File: src/rtl/tl_buffer_ad_if.sv
// TileLink A/D channel bundle for tl_buffer_ad.
// The slave view belongs to the buffer: it receives upstream A and downstream D,
// and drives downstream A and upstream D. The master view is its environment.
interface tl_buffer_ad_if;
    // Upstream A channel (into the buffer)
    logic        auto_in_a_valid;
    logic        auto_in_a_ready;
    logic [2:0]  auto_in_a_bits_opcode;
    logic [2:0]  auto_in_a_bits_param;
    logic [3:0]  auto_in_a_bits_size;
    logic [4:0]  auto_in_a_bits_source;
    logic [30:0] auto_in_a_bits_address;
    logic [7:0]  auto_in_a_bits_mask;
    logic [63:0] auto_in_a_bits_data;
    logic        auto_in_a_bits_corrupt;

    // Downstream A channel (out of the buffer)
    logic        auto_out_a_valid;
    logic        auto_out_a_ready;
    logic [2:0]  auto_out_a_bits_opcode;
    logic [2:0]  auto_out_a_bits_param;
    logic [3:0]  auto_out_a_bits_size;
    logic [4:0]  auto_out_a_bits_source;
    logic [30:0] auto_out_a_bits_address;
    logic [7:0]  auto_out_a_bits_mask;
    logic [63:0] auto_out_a_bits_data;
    logic        auto_out_a_bits_corrupt;

    // Downstream D channel (into the buffer)
    logic        auto_out_d_valid;
    logic        auto_out_d_ready;
    logic [2:0]  auto_out_d_bits_opcode;
    logic [1:0]  auto_out_d_bits_param;
    logic [3:0]  auto_out_d_bits_size;
    logic [4:0]  auto_out_d_bits_source;
    logic        auto_out_d_bits_sink;
    logic        auto_out_d_bits_denied;
    logic [63:0] auto_out_d_bits_data;
    logic        auto_out_d_bits_corrupt;

    // Upstream D channel (out of the buffer)
    logic        auto_in_d_valid;
    logic        auto_in_d_ready;
    logic [2:0]  auto_in_d_bits_opcode;
    logic [1:0]  auto_in_d_bits_param;
    logic [3:0]  auto_in_d_bits_size;
    logic [4:0]  auto_in_d_bits_source;
    logic        auto_in_d_bits_sink;
    logic        auto_in_d_bits_denied;
    logic [63:0] auto_in_d_bits_data;
    logic        auto_in_d_bits_corrupt;

    modport slave (
        input  auto_in_a_valid, auto_in_a_bits_opcode, auto_in_a_bits_param,
               auto_in_a_bits_size, auto_in_a_bits_source, auto_in_a_bits_address,
               auto_in_a_bits_mask, auto_in_a_bits_data, auto_in_a_bits_corrupt,
        output auto_in_a_ready,
        output auto_out_a_valid, auto_out_a_bits_opcode, auto_out_a_bits_param,
               auto_out_a_bits_size, auto_out_a_bits_source, auto_out_a_bits_address,
               auto_out_a_bits_mask, auto_out_a_bits_data, auto_out_a_bits_corrupt,
        input  auto_out_a_ready,
        input  auto_out_d_valid, auto_out_d_bits_opcode, auto_out_d_bits_param,
               auto_out_d_bits_size, auto_out_d_bits_source, auto_out_d_bits_sink,
               auto_out_d_bits_denied, auto_out_d_bits_data, auto_out_d_bits_corrupt,
        output auto_out_d_ready,
        output auto_in_d_valid, auto_in_d_bits_opcode, auto_in_d_bits_param,
               auto_in_d_bits_size, auto_in_d_bits_source, auto_in_d_bits_sink,
               auto_in_d_bits_denied, auto_in_d_bits_data, auto_in_d_bits_corrupt,
        input  auto_in_d_ready
    );

    modport master (
        output auto_in_a_valid, auto_in_a_bits_opcode, auto_in_a_bits_param,
               auto_in_a_bits_size, auto_in_a_bits_source, auto_in_a_bits_address,
               auto_in_a_bits_mask, auto_in_a_bits_data, auto_in_a_bits_corrupt,
        input  auto_in_a_ready,
        input  auto_out_a_valid, auto_out_a_bits_opcode, auto_out_a_bits_param,
               auto_out_a_bits_size, auto_out_a_bits_source, auto_out_a_bits_address,
               auto_out_a_bits_mask, auto_out_a_bits_data, auto_out_a_bits_corrupt,
        output auto_out_a_ready,
        output auto_out_d_valid, auto_out_d_bits_opcode, auto_out_d_bits_param,
               auto_out_d_bits_size, auto_out_d_bits_source, auto_out_d_bits_sink,
               auto_out_d_bits_denied, auto_out_d_bits_data, auto_out_d_bits_corrupt,
        input  auto_out_d_ready,
        input  auto_in_d_valid, auto_in_d_bits_opcode, auto_in_d_bits_param,
               auto_in_d_bits_size, auto_in_d_bits_source, auto_in_d_bits_sink,
               auto_in_d_bits_denied, auto_in_d_bits_data, auto_in_d_bits_corrupt,
        output auto_in_d_ready
    );
endinterface

File: src/rtl/tl_buffer_ad.sv
// TileLink A/D buffer: one independent circular-buffer queue per channel.
// Handshakes are driven purely from the registered occupancy, so there is no
// combinational path from any input to any output handshake (no flow/pipe-through).

// Generic registered queue used for both channels.
module tl_buffer_ad_queue #(
    parameter int DEPTH  = 2,
    parameter int DATA_W = 8
) (
    input  logic              clock,
    input  logic              reset,
    input  logic              in_valid,
    output logic              in_ready,
    input  logic [DATA_W-1:0] in_bits,
    output logic              out_valid,
    input  logic              out_ready,
    output logic [DATA_W-1:0] out_bits
);
    logic [2:0]        enq_ptr;
    logic [2:0]        deq_ptr;
    logic [3:0]        count;
    logic [DATA_W-1:0] mem [DEPTH];
    logic              do_enq;
    logic              do_deq;

    // Ready/valid come only from the registered count: a full queue refuses
    // input even while it is draining, and an empty queue never forwards input.
    assign in_ready  = (count != 4'(DEPTH));
    assign out_valid = (count != 4'd0);
    assign do_enq    = in_valid && in_ready;
    assign do_deq    = out_valid && out_ready;

    function automatic logic [2:0] next_ptr(input logic [2:0] ptr);
        return (ptr == 3'(DEPTH - 1)) ? 3'd0 : ptr + 3'd1;
    endfunction

    // Pointer and occupancy control; reset discards every queued beat at once.
    always_ff @(posedge clock or negedge reset) begin
        if (!reset) begin
            enq_ptr <= 3'd0;
            deq_ptr <= 3'd0;
            count   <= 4'd0;
        end else begin
            if (do_enq) enq_ptr <= next_ptr(enq_ptr);
            if (do_deq) deq_ptr <= next_ptr(deq_ptr);
            case ({do_enq, do_deq})
                2'b10:   count <= count + 4'd1;
                2'b01:   count <= count - 4'd1;
                default: count <= count;
            endcase
        end
    end

    // Payload storage is deliberately left unreset; it is only observed while valid.
    always_ff @(posedge clock) begin
        for (int i = 0; i < DEPTH; i++) begin
            if (do_enq && (enq_ptr == 3'(i))) mem[i] <= in_bits;
        end
    end

    // Head-of-queue select; stays put while the consumer stalls.
    always_comb begin
        out_bits = '0;
        for (int i = 0; i < DEPTH; i++) begin
            if (deq_ptr == 3'(i)) out_bits = mem[i];
        end
    end
endmodule

module tl_buffer_ad #(
    parameter int A_DEPTH = 2,
    parameter int D_DEPTH = 2
) (
    input logic         clock,
    input logic         reset,
    tl_buffer_ad_if.slave bus
);
    localparam int A_W = 119;
    localparam int D_W = 81;

    logic [A_W-1:0] a_in_bits;
    logic [A_W-1:0] a_out_bits;
    logic [D_W-1:0] d_in_bits;
    logic [D_W-1:0] d_out_bits;

    // Flatten each channel's fields so the queue carries them bit-exact.
    assign a_in_bits = {bus.auto_in_a_bits_opcode, bus.auto_in_a_bits_param,
                        bus.auto_in_a_bits_size, bus.auto_in_a_bits_source,
                        bus.auto_in_a_bits_address, bus.auto_in_a_bits_mask,
                        bus.auto_in_a_bits_data, bus.auto_in_a_bits_corrupt};

    assign {bus.auto_out_a_bits_opcode, bus.auto_out_a_bits_param,
            bus.auto_out_a_bits_size, bus.auto_out_a_bits_source,
            bus.auto_out_a_bits_address, bus.auto_out_a_bits_mask,
            bus.auto_out_a_bits_data, bus.auto_out_a_bits_corrupt} = a_out_bits;

    assign d_in_bits = {bus.auto_out_d_bits_opcode, bus.auto_out_d_bits_param,
                        bus.auto_out_d_bits_size, bus.auto_out_d_bits_source,
                        bus.auto_out_d_bits_sink, bus.auto_out_d_bits_denied,
                        bus.auto_out_d_bits_data, bus.auto_out_d_bits_corrupt};

    assign {bus.auto_in_d_bits_opcode, bus.auto_in_d_bits_param,
            bus.auto_in_d_bits_size, bus.auto_in_d_bits_source,
            bus.auto_in_d_bits_sink, bus.auto_in_d_bits_denied,
            bus.auto_in_d_bits_data, bus.auto_in_d_bits_corrupt} = d_out_bits;

    tl_buffer_ad_queue #(
        .DEPTH  (A_DEPTH),
        .DATA_W (A_W)
    ) a_queue (
        .clock     (clock),
        .reset     (reset),
        .in_valid  (bus.auto_in_a_valid),
        .in_ready  (bus.auto_in_a_ready),
        .in_bits   (a_in_bits),
        .out_valid (bus.auto_out_a_valid),
        .out_ready (bus.auto_out_a_ready),
        .out_bits  (a_out_bits)
    );

    tl_buffer_ad_queue #(
        .DEPTH  (D_DEPTH),
        .DATA_W (D_W)
    ) d_queue (
        .clock     (clock),
        .reset     (reset),
        .in_valid  (bus.auto_out_d_valid),
        .in_ready  (bus.auto_out_d_ready),
        .in_bits   (d_in_bits),
        .out_valid (bus.auto_in_d_valid),
        .out_ready (bus.auto_in_d_ready),
        .out_bits  (d_out_bits)
    );
endmodule

File: src/flat_wrapper.sv
// flat-port wrapper written by rule: the top's interface ports become plain ports
module tl_buffer_ad_flat 
#(
    parameter int A_DEPTH = 2,
    parameter int D_DEPTH = 2
)
  (clock, reset, bus_auto_in_a_valid, bus_auto_in_a_bits_opcode, bus_auto_in_a_bits_param, bus_auto_in_a_bits_size, bus_auto_in_a_bits_source, bus_auto_in_a_bits_address, bus_auto_in_a_bits_mask, bus_auto_in_a_bits_data, bus_auto_in_a_bits_corrupt, bus_auto_in_a_ready, bus_auto_out_a_valid, bus_auto_out_a_bits_opcode, bus_auto_out_a_bits_param, bus_auto_out_a_bits_size, bus_auto_out_a_bits_source, bus_auto_out_a_bits_address, bus_auto_out_a_bits_mask, bus_auto_out_a_bits_data, bus_auto_out_a_bits_corrupt, bus_auto_out_a_ready, bus_auto_out_d_valid, bus_auto_out_d_bits_opcode, bus_auto_out_d_bits_param, bus_auto_out_d_bits_size, bus_auto_out_d_bits_source, bus_auto_out_d_bits_sink, bus_auto_out_d_bits_denied, bus_auto_out_d_bits_data, bus_auto_out_d_bits_corrupt, bus_auto_out_d_ready, bus_auto_in_d_valid, bus_auto_in_d_bits_opcode, bus_auto_in_d_bits_param, bus_auto_in_d_bits_size, bus_auto_in_d_bits_source, bus_auto_in_d_bits_sink, bus_auto_in_d_bits_denied, bus_auto_in_d_bits_data, bus_auto_in_d_bits_corrupt, bus_auto_in_d_ready);
  tl_buffer_ad_if bus_i ();
  input logic clock;
  input logic reset;
  input wire logic [$bits(bus_i.auto_in_a_valid)-1:0] bus_auto_in_a_valid;
  input wire logic [$bits(bus_i.auto_in_a_bits_opcode)-1:0] bus_auto_in_a_bits_opcode;
  input wire logic [$bits(bus_i.auto_in_a_bits_param)-1:0] bus_auto_in_a_bits_param;
  input wire logic [$bits(bus_i.auto_in_a_bits_size)-1:0] bus_auto_in_a_bits_size;
  input wire logic [$bits(bus_i.auto_in_a_bits_source)-1:0] bus_auto_in_a_bits_source;
  input wire logic [$bits(bus_i.auto_in_a_bits_address)-1:0] bus_auto_in_a_bits_address;
  input wire logic [$bits(bus_i.auto_in_a_bits_mask)-1:0] bus_auto_in_a_bits_mask;
  input wire logic [$bits(bus_i.auto_in_a_bits_data)-1:0] bus_auto_in_a_bits_data;
  input wire logic [$bits(bus_i.auto_in_a_bits_corrupt)-1:0] bus_auto_in_a_bits_corrupt;
  output wire logic [$bits(bus_i.auto_in_a_ready)-1:0] bus_auto_in_a_ready;
  output wire logic [$bits(bus_i.auto_out_a_valid)-1:0] bus_auto_out_a_valid;
  output wire logic [$bits(bus_i.auto_out_a_bits_opcode)-1:0] bus_auto_out_a_bits_opcode;
  output wire logic [$bits(bus_i.auto_out_a_bits_param)-1:0] bus_auto_out_a_bits_param;
  output wire logic [$bits(bus_i.auto_out_a_bits_size)-1:0] bus_auto_out_a_bits_size;
  output wire logic [$bits(bus_i.auto_out_a_bits_source)-1:0] bus_auto_out_a_bits_source;
  output wire logic [$bits(bus_i.auto_out_a_bits_address)-1:0] bus_auto_out_a_bits_address;
  output wire logic [$bits(bus_i.auto_out_a_bits_mask)-1:0] bus_auto_out_a_bits_mask;
  output wire logic [$bits(bus_i.auto_out_a_bits_data)-1:0] bus_auto_out_a_bits_data;
  output wire logic [$bits(bus_i.auto_out_a_bits_corrupt)-1:0] bus_auto_out_a_bits_corrupt;
  input wire logic [$bits(bus_i.auto_out_a_ready)-1:0] bus_auto_out_a_ready;
  input wire logic [$bits(bus_i.auto_out_d_valid)-1:0] bus_auto_out_d_valid;
  input wire logic [$bits(bus_i.auto_out_d_bits_opcode)-1:0] bus_auto_out_d_bits_opcode;
  input wire logic [$bits(bus_i.auto_out_d_bits_param)-1:0] bus_auto_out_d_bits_param;
  input wire logic [$bits(bus_i.auto_out_d_bits_size)-1:0] bus_auto_out_d_bits_size;
  input wire logic [$bits(bus_i.auto_out_d_bits_source)-1:0] bus_auto_out_d_bits_source;
  input wire logic [$bits(bus_i.auto_out_d_bits_sink)-1:0] bus_auto_out_d_bits_sink;
  input wire logic [$bits(bus_i.auto_out_d_bits_denied)-1:0] bus_auto_out_d_bits_denied;
  input wire logic [$bits(bus_i.auto_out_d_bits_data)-1:0] bus_auto_out_d_bits_data;
  input wire logic [$bits(bus_i.auto_out_d_bits_corrupt)-1:0] bus_auto_out_d_bits_corrupt;
  output wire logic [$bits(bus_i.auto_out_d_ready)-1:0] bus_auto_out_d_ready;
  output wire logic [$bits(bus_i.auto_in_d_valid)-1:0] bus_auto_in_d_valid;
  output wire logic [$bits(bus_i.auto_in_d_bits_opcode)-1:0] bus_auto_in_d_bits_opcode;
  output wire logic [$bits(bus_i.auto_in_d_bits_param)-1:0] bus_auto_in_d_bits_param;
  output wire logic [$bits(bus_i.auto_in_d_bits_size)-1:0] bus_auto_in_d_bits_size;
  output wire logic [$bits(bus_i.auto_in_d_bits_source)-1:0] bus_auto_in_d_bits_source;
  output wire logic [$bits(bus_i.auto_in_d_bits_sink)-1:0] bus_auto_in_d_bits_sink;
  output wire logic [$bits(bus_i.auto_in_d_bits_denied)-1:0] bus_auto_in_d_bits_denied;
  output wire logic [$bits(bus_i.auto_in_d_bits_data)-1:0] bus_auto_in_d_bits_data;
  output wire logic [$bits(bus_i.auto_in_d_bits_corrupt)-1:0] bus_auto_in_d_bits_corrupt;
  input wire logic [$bits(bus_i.auto_in_d_ready)-1:0] bus_auto_in_d_ready;
  assign bus_i.auto_in_a_valid = bus_auto_in_a_valid;
  assign bus_i.auto_in_a_bits_opcode = bus_auto_in_a_bits_opcode;
  assign bus_i.auto_in_a_bits_param = bus_auto_in_a_bits_param;
  assign bus_i.auto_in_a_bits_size = bus_auto_in_a_bits_size;
  assign bus_i.auto_in_a_bits_source = bus_auto_in_a_bits_source;
  assign bus_i.auto_in_a_bits_address = bus_auto_in_a_bits_address;
  assign bus_i.auto_in_a_bits_mask = bus_auto_in_a_bits_mask;
  assign bus_i.auto_in_a_bits_data = bus_auto_in_a_bits_data;
  assign bus_i.auto_in_a_bits_corrupt = bus_auto_in_a_bits_corrupt;
  assign bus_auto_in_a_ready = bus_i.auto_in_a_ready;
  assign bus_auto_out_a_valid = bus_i.auto_out_a_valid;
  assign bus_auto_out_a_bits_opcode = bus_i.auto_out_a_bits_opcode;
  assign bus_auto_out_a_bits_param = bus_i.auto_out_a_bits_param;
  assign bus_auto_out_a_bits_size = bus_i.auto_out_a_bits_size;
  assign bus_auto_out_a_bits_source = bus_i.auto_out_a_bits_source;
  assign bus_auto_out_a_bits_address = bus_i.auto_out_a_bits_address;
  assign bus_auto_out_a_bits_mask = bus_i.auto_out_a_bits_mask;
  assign bus_auto_out_a_bits_data = bus_i.auto_out_a_bits_data;
  assign bus_auto_out_a_bits_corrupt = bus_i.auto_out_a_bits_corrupt;
  assign bus_i.auto_out_a_ready = bus_auto_out_a_ready;
  assign bus_i.auto_out_d_valid = bus_auto_out_d_valid;
  assign bus_i.auto_out_d_bits_opcode = bus_auto_out_d_bits_opcode;
  assign bus_i.auto_out_d_bits_param = bus_auto_out_d_bits_param;
  assign bus_i.auto_out_d_bits_size = bus_auto_out_d_bits_size;
  assign bus_i.auto_out_d_bits_source = bus_auto_out_d_bits_source;
  assign bus_i.auto_out_d_bits_sink = bus_auto_out_d_bits_sink;
  assign bus_i.auto_out_d_bits_denied = bus_auto_out_d_bits_denied;
  assign bus_i.auto_out_d_bits_data = bus_auto_out_d_bits_data;
  assign bus_i.auto_out_d_bits_corrupt = bus_auto_out_d_bits_corrupt;
  assign bus_auto_out_d_ready = bus_i.auto_out_d_ready;
  assign bus_auto_in_d_valid = bus_i.auto_in_d_valid;
  assign bus_auto_in_d_bits_opcode = bus_i.auto_in_d_bits_opcode;
  assign bus_auto_in_d_bits_param = bus_i.auto_in_d_bits_param;
  assign bus_auto_in_d_bits_size = bus_i.auto_in_d_bits_size;
  assign bus_auto_in_d_bits_source = bus_i.auto_in_d_bits_source;
  assign bus_auto_in_d_bits_sink = bus_i.auto_in_d_bits_sink;
  assign bus_auto_in_d_bits_denied = bus_i.auto_in_d_bits_denied;
  assign bus_auto_in_d_bits_data = bus_i.auto_in_d_bits_data;
  assign bus_auto_in_d_bits_corrupt = bus_i.auto_in_d_bits_corrupt;
  assign bus_i.auto_in_d_ready = bus_auto_in_d_ready;
  tl_buffer_ad #(.A_DEPTH(A_DEPTH), .D_DEPTH(D_DEPTH)) u_core (.clock(clock), .reset(reset), .bus(bus_i));
endmodule
File: config.mk
export PLATFORM = ihp-sg13g2
export DESIGN_NAME = tl_buffer_ad_flat
export DESIGN_NICKNAME = d
export VERILOG_FILES = /design/src/rtl/tl_buffer_ad_if.sv /design/src/rtl/tl_buffer_ad.sv /design/src/flat_wrapper.sv
export SDC_FILE = /design/constraint.sdc
export NUM_CORES = 1
export LEC_CHECK = 0
export ABC_AREA = 0
export BUFFER_PORTS_ARGS = -buffer_cell sg13g2_buf_2
export CAP_MARGIN = 25
export CORE_ASPECT_RATIO = 1.4
export CORE_UTILIZATION = 59
export DETAILED_ROUTE_END_ITERATION = 16
export PLACE_DENSITY = 0.87
export SLEW_MARGIN = 20
export SYNTH_ARGS = -nofsm -noshare
export SYNTH_HDL_FRONTEND = slang
export SYNTH_HIERARCHICAL = 1
export SYNTH_SLANG_ARGS = --single-unit
File: constraint.sdc
create_clock -name clock -period 2 [get_ports clock]
set_input_delay 0.2 -clock clock [delete_from_list [all_inputs] [get_ports clock]]
set_output_delay 0.2 -clock clock [all_outputs]
set_load 0.05 [all_outputs]
==> key figures, run 1 <==
Cells and area
  • Fillers: 2003
  • Area Growth Syn to Fin: 26.6%
  • Sequential cell area: 20600 sq um
  • Antenna Cells: 0
  • Final #Nets: 2555
  • Layout cell share with drive strength beyond 1: between 20% and 30%
  • Area of the multi-input gates: 10600 sq um

Floorplan
  • Die span in x: 238 um
  • Die area: 76100 sq um
  • Die Y: approximately 320 um
  • Initial Utilization: 60.2%
  • Num rows: 74
  • Core area: 56700 sq um
  • Tapcell Cnt: 0
  • IO Count: 410

Clock network
  • TritonCTS Buffers: 62
  • Max Root-Sink Buffers: 3
  • Post-cts repair resize count: 0
  • Total clock sinks: 420
  • # hold bufs at CTS: 0
  • CTS tree: built
  • Clock Latency Late Sink: 0.28 ns
  • CTS Root Buffer Type: buf_16
  • Reg clk slew, reported paths: approximately 0.03 ns
  • H-tree depth: 3
  • Postcts setup bufs: 0

Global route
  • First-pass GRT wire length: 108000 um
  • Initial antenna violation count: 0
  • Grt total ovfl: 0
  • Pin count of the biggest net entering global routing: 9
  • Number of global-route vias before repair: 14600
  • Overall global routing resource usage: 12.0%

STA
  • Max-fanout violation count: 0
  • Worst slew margin: 89.0%
  • Slew Limit Fails: 0
  • Clk_skew: around 0.0069 ns
  • Worst-Margin Slew: approximately 0.28 ns
  • Worst setup margin: 0.181 ns
  • Finish-stage setup viols: 0
  • Final worst path period share: 90.9%
  • Final Hold Viols: 0
  • Fmax: around 550 MHz
  • Post-route minimum period: between 1.5 and 2 ns

Status
  • Status: completed

Setup path
  • Worst path most repeated cell: buf_1
  • Crit path DAT: 1.62 ns
  • CP Data Required Time: ~1.8 ns
  • CP endpoint kind: output pin
  • Largest stage delay on the critical path: 0.24 ns
  • Slowest CP cell: buf_1
  • Crit Path Class: reg -> out
  • Crit start category: flip-flop
  • CP Cell Sequence: nor3_1, buf_4, buf_1, buf_1, a22oi_1, inv_1, buf_2
  • Worst-path maximum fanout: 8

Routing
  • Iteration-0 DRC Markers: around 600
  • DRC errors left: 0
  • Final ANT Viol Nets: 0
  • 1st-pass router iterations: 5
  • Routed WL: 70500 um
  • Via count: about 13000
  • DR WL/cell: 30.0 um
  • Vias per cell: 5.63

Logic synthesis
  • Cell Area, Synth: 34100 sq um
  • Synthesized instance count: 1426
  • Yosys warnings: 6
  • Synth cell types: 34
  • Synth Flop Type: dfrbpq_1
  • Seq cells post-synth: 420
  • Syn_area_per_cell: 23.9 sq um
  • Sequential area share after synthesis: around three fifths

Flow run
  • Max cap viols: 0

Placed design
  • Placer congestion estimate: 0.601
  • DP HPWL: 54000 um
  • Dpl ws: 0.308 ns
  • Number of port buffers: 409

Min path
  • Worst min-delay path class: in -> reg
[registers in the layout, indices dropped and copies added (netlist names)]
register                count
u_core/a_queue/enq_ptr      3
u_core/d_queue/deq_ptr      3
u_core/a_queue/count        4
u_core/d_queue/count        4
u_core/a_queue/mem        238
u_core/d_queue/enq_ptr      3
u_core/d_queue/mem        162
u_core/a_queue/deq_ptr      3
[per-layer routing]
layer / vias up / GRT usage (%) / routed length [um]
Metal3: 253 / 18.9 / 31500
Metal4: 0 / 0.187 / 1690
Metal2: 6209 / 30.0 / 37300
Metal1: 6769 / - / -
Metal5: - / 0 / 0
[layout make-up]
| type | count | area share (%) |
|---|---|---|
| inverter | 206 | 2.60 |
| clock inverter | 1 | 0.0252 |
| multi-input combinational | 699 | 24.7 |
| tie | 400 | 6.72 |
| clock buffer | 65 | 6.83 |
| timing repair buffer | 560 | 11.5 |
| sequential | 420 | 47.7 |
[per-stage QoR]
stage / TNS (ns) / std cells / instance area, sq um / hold slack, ns / util (%)
after floorplan: 0 / 1824 / 37000 / 0.268 / -
after global placement: 0 / 2285 / 40200 / 0.285 / 71.0
after detailed placement: 0 / 2285 / 40200 / 0.284 / 71.0
after CTS: 0 / 2351 / 43200 / 0.0724 / 76.2
after global routing: -0.000220 / 2351 / 43200 / 0.0663 / 76.2
final: 0 / 2351 / 43200 / 0.120 / 76.2
[worst max-delay path, delay by kind of cell, from the launching register on]
kind	cells	cell delay (ns)
DFF	1	0.20
and+or+nand+nor	1	0.15
buffers and inverters	5	0.84
AOI/OAI and AO/OA	1	0.15
[synthesized netlist by cell type (2+ instances only)]
master	number	area (sq um)
buf_16	10	454
nor3_1	7	63.5
nand2_1	9	65.3
inv_1	205	1120
mux2_1	333	6040
nor2_1	5	36.3
and2_1	8	72.6
mux2_2	72	1440
xnor2_1	10	145
a221oi_1	4	58.1
a22oi_1	200	2170
buf_2	3	27.2
nor2b_1	6	54.4
nor2_2	2	21.8
buf_4	2	29.0
xor2_1	2	29.0
tiehi	2	14.5
nand3_1	6	54.4
a21o_1	3	38.1
nand4_1	3	32.7
o21ai_1	9	81.6
buf_8	39	920
buf_1	45	327
and4_1	2	29.0
nand2b_1	5	45.4
a21oi_1	7	63.5
dfrbpq_1	420	20600
[worst paths after layout]
path / to / cells past startpoint / from / slack [ns]
max: bus_auto_in_d_bits_source[4] / 7 / u_core/d_queue/deq_ptr[0] / 0.18
min reg2reg: u_core/a_queue/deq_ptr[2] / 1 / u_core/a_queue/deq_ptr[2] / 0.31
min in group asynchronous: u_core/a_queue/enq_ptr[0] / 1 / reset / 0.17
min: u_core/d_queue/mem[0][45] / 2 / bus_auto_out_d_bits_data[44] / 0.12
max in group asynchronous: u_core/d_queue/enq_ptr[2] / 2 / reset / 1.52
max reg2reg: u_core/d_queue/mem[0][31] / 7 / u_core/d_queue/count[2] / 0.20
[cells in the final DEF, fill, tap and decap left out, types with 2 or more instances in the layout]
| cell | synthesis | routed |
|---|---|---|
| buf_2 | 3 | 432 |
| dfrbpq_1 | 420 | 420 |
| tiehi | 2 | 400 |
| mux2_1 | 333 | 333 |
| inv_1 | 205 | 205 |
| a22oi_1 | 200 | 200 |
| buf_1 | 45 | 118 |
| mux2_2 | 72 | 72 |
| buf_16 | 10 | 65 |
| xnor2_1 | 10 | 10 |
| nand2_1 | 9 | 9 |
| o21ai_1 | 9 | 9 |
| and2_1 | 8 | 8 |
| a21oi_1 | 7 | 7 |
| nor3_1 | 7 | 6 |
| nand3_1 | 6 | 6 |
| nor2b_1 | 6 | 6 |
| nor2_1 | 5 | 5 |
| nand2b_1 | 5 | 5 |
| buf_8 | 39 | 5 |
| buf_4 | 2 | 5 |
| a221oi_1 | 4 | 4 |
| a21o_1 | 3 | 3 |
| nand4_1 | 3 | 3 |
| nor2_2 | 2 | 2 |
| and4_1 | 2 | 2 |
| xor2_1 | 2 | 2 |
[cell families (layout without fill, tap and decap cells)]
kind of cell,Yosys count,after routing,share of synthesized area (%)
multiplexers,405,405,21.9
flip-flops,420,420,60.3
AO/OA/AOI/OAI,223,223,7.07
AND/OR/NAND/NOR,59,59,1.65
other,2,400,0.0426
buffers and inverters,305,832,8.44
XOR/XNOR,12,12,0.511
Power of run 1 is left out: the tool's default activity adds up to more than one toggle a clock period on the data nets, which glitch-free logic cannot reach.
==> run 2, diff against run 1 <==
CAP_MARGIN = 20   (was 25)
CORE_UTILIZATION = 35   (was 59)
CTS_CLUSTER_SIZE = 5   (was unset)
PLACE_DENSITY = 0.56   (was 0.87)
==> run 2 against run 1 <==
Effect of this change:
- the run now ends with fanout limit unresolved
- critical path depth up 1
- clock skew up 0.0015 ns
- core utilization is 29 points lower
- register-to-register slack better by 0.21 ns
- critical path type unchanged
- die area up 59%
- global-route usage is 4.2 points lower
- first-iteration DRC count down 29%
- count of clock-buffer cells in the layout increased by 48
- sequential cell count did not move
- final cell count is 2.1% higher
- largest cell class unchanged
- setup slack got worse by 0.020 ns
==> key figures, run 2 (synthesis results as in run 1) <==
Status
  • Status: finished with violations
  • Failing checks: fanout limit

Global route
  • Number of global-route vias before repair: 14800
  • Pin count of the biggest net entering global routing: 17
  • Initial antenna violation count: 0
  • Metal3 Usage GRT: 14.5%
  • Overall global routing resource usage: 7.76%
  • Top Usage Layer GRT: Metal2
  • GR Layer Usage Metal4: 0%
  • Grt total ovfl: 0
  • First-pass GRT wire length: 108000 um
  • Metal2 Track Usage GR: 16.6%

Clock network
  • Postcts setup bufs: 0
  • CTS Root Buffer Type: buf_16
  • Clock Latency Late Sink: 0.33 ns
  • Total clock sinks: between 400 and 500
  • H-tree depth: 4
  • CTS tree: built
  • TritonCTS Buffers: between 100 and 150
  • Max Root-Sink Buffers: 3
  • Reg clk slew, reported paths: 0.02 ns
  • Post-cts repair resize count: 3
  • # hold bufs at CTS: 0

Floorplan
  • IO Count: 410
  • Initial Utilization: 35.3%
  • Die area: 121000 sq um
  • Num rows: 97
  • Die span in x: between 200 and 300 um
  • Die Y: 404 um
  • Core area: 96600 sq um
  • Tapcell Cnt: 0

Setup path
  • Crit start category: flip-flop
  • CP Data Required Time: 1.80 ns
  • Crit Path Class: reg -> out
  • CP endpoint kind: output pin
  • Crit path DAT: 1.64 ns
  • Worst-path maximum fanout: 8

STA
  • Worst setup margin: ~0.16 ns
  • Final Hold Viols: 0
  • Post-route minimum period: ~1.8 ns
  • Sum Neg Setup Slack: 0 ns
  • Slew Limit Fails: 0
  • Worst slew margin: 88.7%
  • Clk_skew: 0.00843 ns
  • Fmax: 544 MHz
  • RSZ-0062 raised after global routing: false
  • Finish-stage setup viols: 0
  • Worst-Margin Slew: approximately 0.28 ns
  • Final worst path period share: between 90% and 100%
  • Max-fanout violation count: 1

Cells and area
  • Antenna Cells: 0
  • Area Growth Syn to Fin: 32.9%
  • Largest reg by FF count: u_core/a_queue/mem
  • Fillers: approximately 5500
  • Largest regs: u_core/a_queue/mem: 238 flops, u_core/d_queue/mem: 162 flops
  • Final #Nets: 2597
  • Commonest cells after routing, fill and taps aside: buf_2 (430), dfrbpq_1 (420), tiehi (400)
  • Leading cell type in the layout, fill and taps excluded: buf_2
  • Layout cell share with drive strength beyond 1: 26.2%
  • Post-layout util: 46.9%
  • Max reg flops: 238

Routing
  • Iteration-0 DRC Markers: 430
  • Routed WL: ~72000 um
  • DR WL/cell: 30.2 um
  • Via count: between 10000 and 15000
  • DRC errors left: 0
  • Vias per cell: 5.31
  • Final ANT Viol Nets: 0
  • 1st-pass router iterations: 4

Placed design
  • Placer congestion estimate: 0.593
  • DP HPWL: 57300 um
  • Dpl ws: 0.376 ns
  • Number of port buffers: between 400 and 500

Flow run
  • Max cap viols: 0

Min path
  • Worst min-delay path class: in -> reg
==> run 2: cell types whose count changed in the layout (fill, tap and decap cells not counted), sizes merged <==
cell	previous run	this run
buf	625	676
inv	207	206
==> run 2: metrics by stage <==
step	instance area (sq um)	instances	hold slack, ns
final	45300	2401	0.0686
after floorplan	37000	1824	0.268
after global routing	45300	2401	0.00614
after detailed placement	40200	2288	0.289
after global placement	40200	2287	0.279
after CTS	45300	2401	0.000880
==> run 2: critical path, cell delays in order, from the launching register on <==
cell,delay (ns)
dfrbpq_1,0.20
inv_1,0.07
nor3_1,0.18
buf_8,0.14
buf_1,0.14
buf_1,0.22
a22oi_1,0.15
inv_1,0.06
buf_2,0.15
==> run 2: layer usage <==
metal   vias to the layer above  wire length [um]  part of all wire (%)
Metal5                        -                 0                     0
Metal4                        0               569                  0.79
Metal3                       78             38000                    52
Metal2                     5805             33900                    47
Metal1                     6871                 -                     -
==> run 2: worst paths after layout <==
path / startpoint / end / slack (ns) / cells past startpoint
max: u_core/d_queue/deq_ptr[0] / bus_auto_in_d_bits_data[21] / 0.16 / 8
min reg2reg: u_core/d_queue/enq_ptr[2] / u_core/d_queue/enq_ptr[2] / 0.29 / 1
min: bus_auto_in_a_bits_data[7] / u_core/a_queue/mem[0][8] / 0.07 / 2
min in group asynchronous: reset / u_core/a_queue/deq_ptr[2] / 0.09 / 1
max in group asynchronous: reset / u_core/a_queue/count[3] / 1.59 / 2
max reg2reg: u_core/d_queue/count[2] / u_core/d_queue/mem[0][83] / 0.41 / 6
==> run 2: cell type report <==
cell class,instances,area (sq um),share of cell area (%)
Multi-Input combinational cell,699,10600,23.5
Inverter,206,1120,2.48
Sequential cell,420,20600,45.4
Timing Repair Buffer,563,4960,10.9
Tie cell,400,2900,6.41
Clock buffer,113,5130,11.3
Power of run 2 is left out for the same reason.
==> run 3, diff against run 2 <==
BUFFER_PORTS_ARGS = -buffer_cell sg13g2_buf_1   (was -buffer_cell sg13g2_buf_2)
==> run 3 against run 2 <==
Effect of this change:
- the run still ends with fanout limit unresolved
- sequential cell count did not move
- final cell count grew 0.42%
- setup slack got worse by 0.018 ns
- maximum frequency down 0.97%
- routed wire length up 1.0%
- final area up 1.1%
- clock skew increased by 0.00059 ns
- first-iteration DRC count up 8.6%
- highest routed layer unchanged
==> key figures, run 3 (synthesis results as in run 1) <==
STA
  • Sum Neg Setup Slack: 0 ns
  • Final Hold Viols: 0
  • Max-fanout violation count: 1
  • Finish-stage setup viols: 0
  • Slew Limit Fails: 0
  • Worst slew margin: 77.2%
  • Clk_skew: 0.00902 ns
  • Final worst path period share: 92.8%
  • Post-route minimum period: 1.86 ns
  • Fmax: 539 MHz
  • RSZ-0062 raised after global routing: false
  • Worst-Margin Slew: 0.573 ns

Floorplan
  • Die area: ~120000 sq um
  • Num rows: 97
  • Initial Utilization: 35.3%
  • Tapcell Cnt: 0
  • Die span in x: 299 um
  • Die Y: 404 um
  • IO Count: 410
  • Core area: 96600 sq um

Placed design
  • DP HPWL: between 50000 and 60000 um
  • Number of port buffers: a little over 400
  • Cells after DPL: 2298
  • Placer congestion estimate: 0.587

Flow run
  • Max cap viols: 0

Clock network
  • CTS Root Buffer Type: buf_16
  • CTS tree: built
  • H-tree depth: 4
  • Total clock sinks: 420
  • Clock Latency Late Sink: 0.33 ns
  • Max Root-Sink Buffers: 3
  • Post-cts repair resize count: 0
  • Postcts setup bufs: 0
  • TritonCTS Buffers: 101
  • Reg clk slew, reported paths: 0.02 ns
  • # hold bufs at CTS: 0

Setup path
  • Slowest CP cell: buf_1
  • Worst reg2reg setup slack: 0.32 ns
  • Buf/Inv on CP: 7
  • R2r worst-path depth: 8
  • Crit path DAT: 1.66 ns
  • Largest delay share family, worst path: buffers and inverters
  • Worst path most repeated cell: buf_1
  • Crit Path Class: reg -> out
  • Reg-to-Reg End: u_core/a_queue/mem[0][98]
  • Worst-path maximum fanout: 8
  • CP endpoint kind: output pin
  • CP Data Required Time: 1.80 ns
  • CP Cell Sequence: inv_1, nor3_1, buf_8, buf_8, buf_1, buf_1, a22oi_1, inv_1, buf_1
  • Largest stage delay on the critical path: 0.21 ns
  • Reg2reg start: u_core/a_queue/count[1]
  • Crit start category: flip-flop

Cells and area
  • Leading cell type in the layout, fill and taps excluded: buf_1
  • Commonest cells after routing, fill and taps aside: buf_1 (463), dfrbpq_1 (420), tiehi (400)
  • Max reg flops: 238
  • Post-layout util: a little under half
  • Fillers: 5411
  • Layout cell share with drive strength beyond 1: roughly 13%
  • Largest regs: u_core/a_queue/mem: 238 flops, u_core/d_queue/mem: 162 flops
  • Final #Nets: about 2600
  • Largest reg by FF count: u_core/a_queue/mem
  • Post-route insts no fill: 2411
  • Antenna Cells: 0
  • Area Growth Syn to Fin: 34.4%

Global route
  • Number of global-route vias before repair: between 10000 and 15000
  • First-pass GRT wire length: ~110000 um
  • Overall global routing resource usage: 7.86%
  • Initial antenna violation count: 0
  • Pin count of the biggest net entering global routing: 17
  • Grt total ovfl: 0

Min path
  • Worst min-delay path class: in -> reg
  • Hold endpoint: u_core/a_queue/mem[0][69]
  • Cells on Worst Hold Path: 2
  • Hold path start: bus_auto_in_a_bits_mask[4]

Status
  • Status: finished with violations
  • Failing checks: fanout limit

Routing
  • 1st-pass router iterations: 4
  • Routed WL: 73100 um
  • DR WL/cell: between 30 and 40 um
  • Vias per cell: between 5 and 6
  • Via count: 12800
  • Iteration-0 DRC Markers: 467
  • Final ANT Viol Nets: 0
  • DRC errors left: 0
run 3: cell count changes in the layout (fill, tap and decap cells not counted):
cell / change
buf_2: -401
nor3_2: +1
buf_8: +68
buf_1: +336
buf_4: +7
nor3_1: -1
run 3: how the worst max path moves through the flow:
| stage | start | end | slack (ns) | cells after the start |
|---|---|---|---|---|
| after floorplan | u_core/a_queue/count[1] | u_core/a_queue/mem[0][0] | 0.80 | 7 |
| after global placement | bus_auto_in_a_valid | u_core/a_queue/mem[0][39] | 0.44 | 8 |
| after detailed placement | bus_auto_in_a_valid | u_core/a_queue/mem[0][98] | 0.22 | 9 |
| after CTS | u_core/a_queue/deq_ptr[0] | bus_auto_out_a_bits_address[0] | 0.08 | 9 |
| after global routing | u_core/a_queue/deq_ptr[0] | bus_auto_out_a_bits_size[2] | 0.005 | 9 |
| final | u_core/a_queue/deq_ptr[0] | bus_auto_out_a_bits_size[2] | 0.14 | 9 |
run 3: layout make-up:
| class | count | area, sq um | area share [%] |
|---|---|---|---|
| multi-input combinational | 699 | 10600 | 23.2 |
| inverter | 206 | 1120 | 2.45 |
| clock buffer | 113 | 5130 | 11.2 |
| sequential | 420 | 20600 | 44.9 |
| tie | 400 | 2900 | 6.33 |
| timing repair buffer | 573 | 5460 | 11.9 |
run 3: through the flow:
| stage | instance area, sq um | setup WS [ns] | hold slack (ns) |
|---|---|---|---|
| finish | 45800 | 0.143 | 0.0715 |
| global route | 45800 | 0.00516 | 0.00941 |
| CTS | 45800 | 0.0752 | 0.00264 |
| detailed placement | 40700 | 0.224 | 0.299 |
| global placement | 40700 | 0.444 | 0.282 |
| floorplan | 37000 | 0.800 | 0.268 |
run 3: worst register-to-register path: stages (launching register included):
cell,delay [ns]
dfrbpq_1,0.23
nor2b_2,0.13
a21o_1,0.15
nor4_2,0.13
buf_8,0.13
buf_4,0.09
buf_1,0.19
buf_1,0.29
mux2_1,0.22
run 3: metal layers:
layer | vias up | routed length [um] | track usage, %
Metal4 | 0 | 445 | 0.0348
Metal3 | 95 | 37900 | 14.5
Metal1 | 6906 | - | -
Metal2 | 5837 | 34800 | 17.1
Metal5 | - | 0 | 0
Power of run 3 is left out for the same reason.
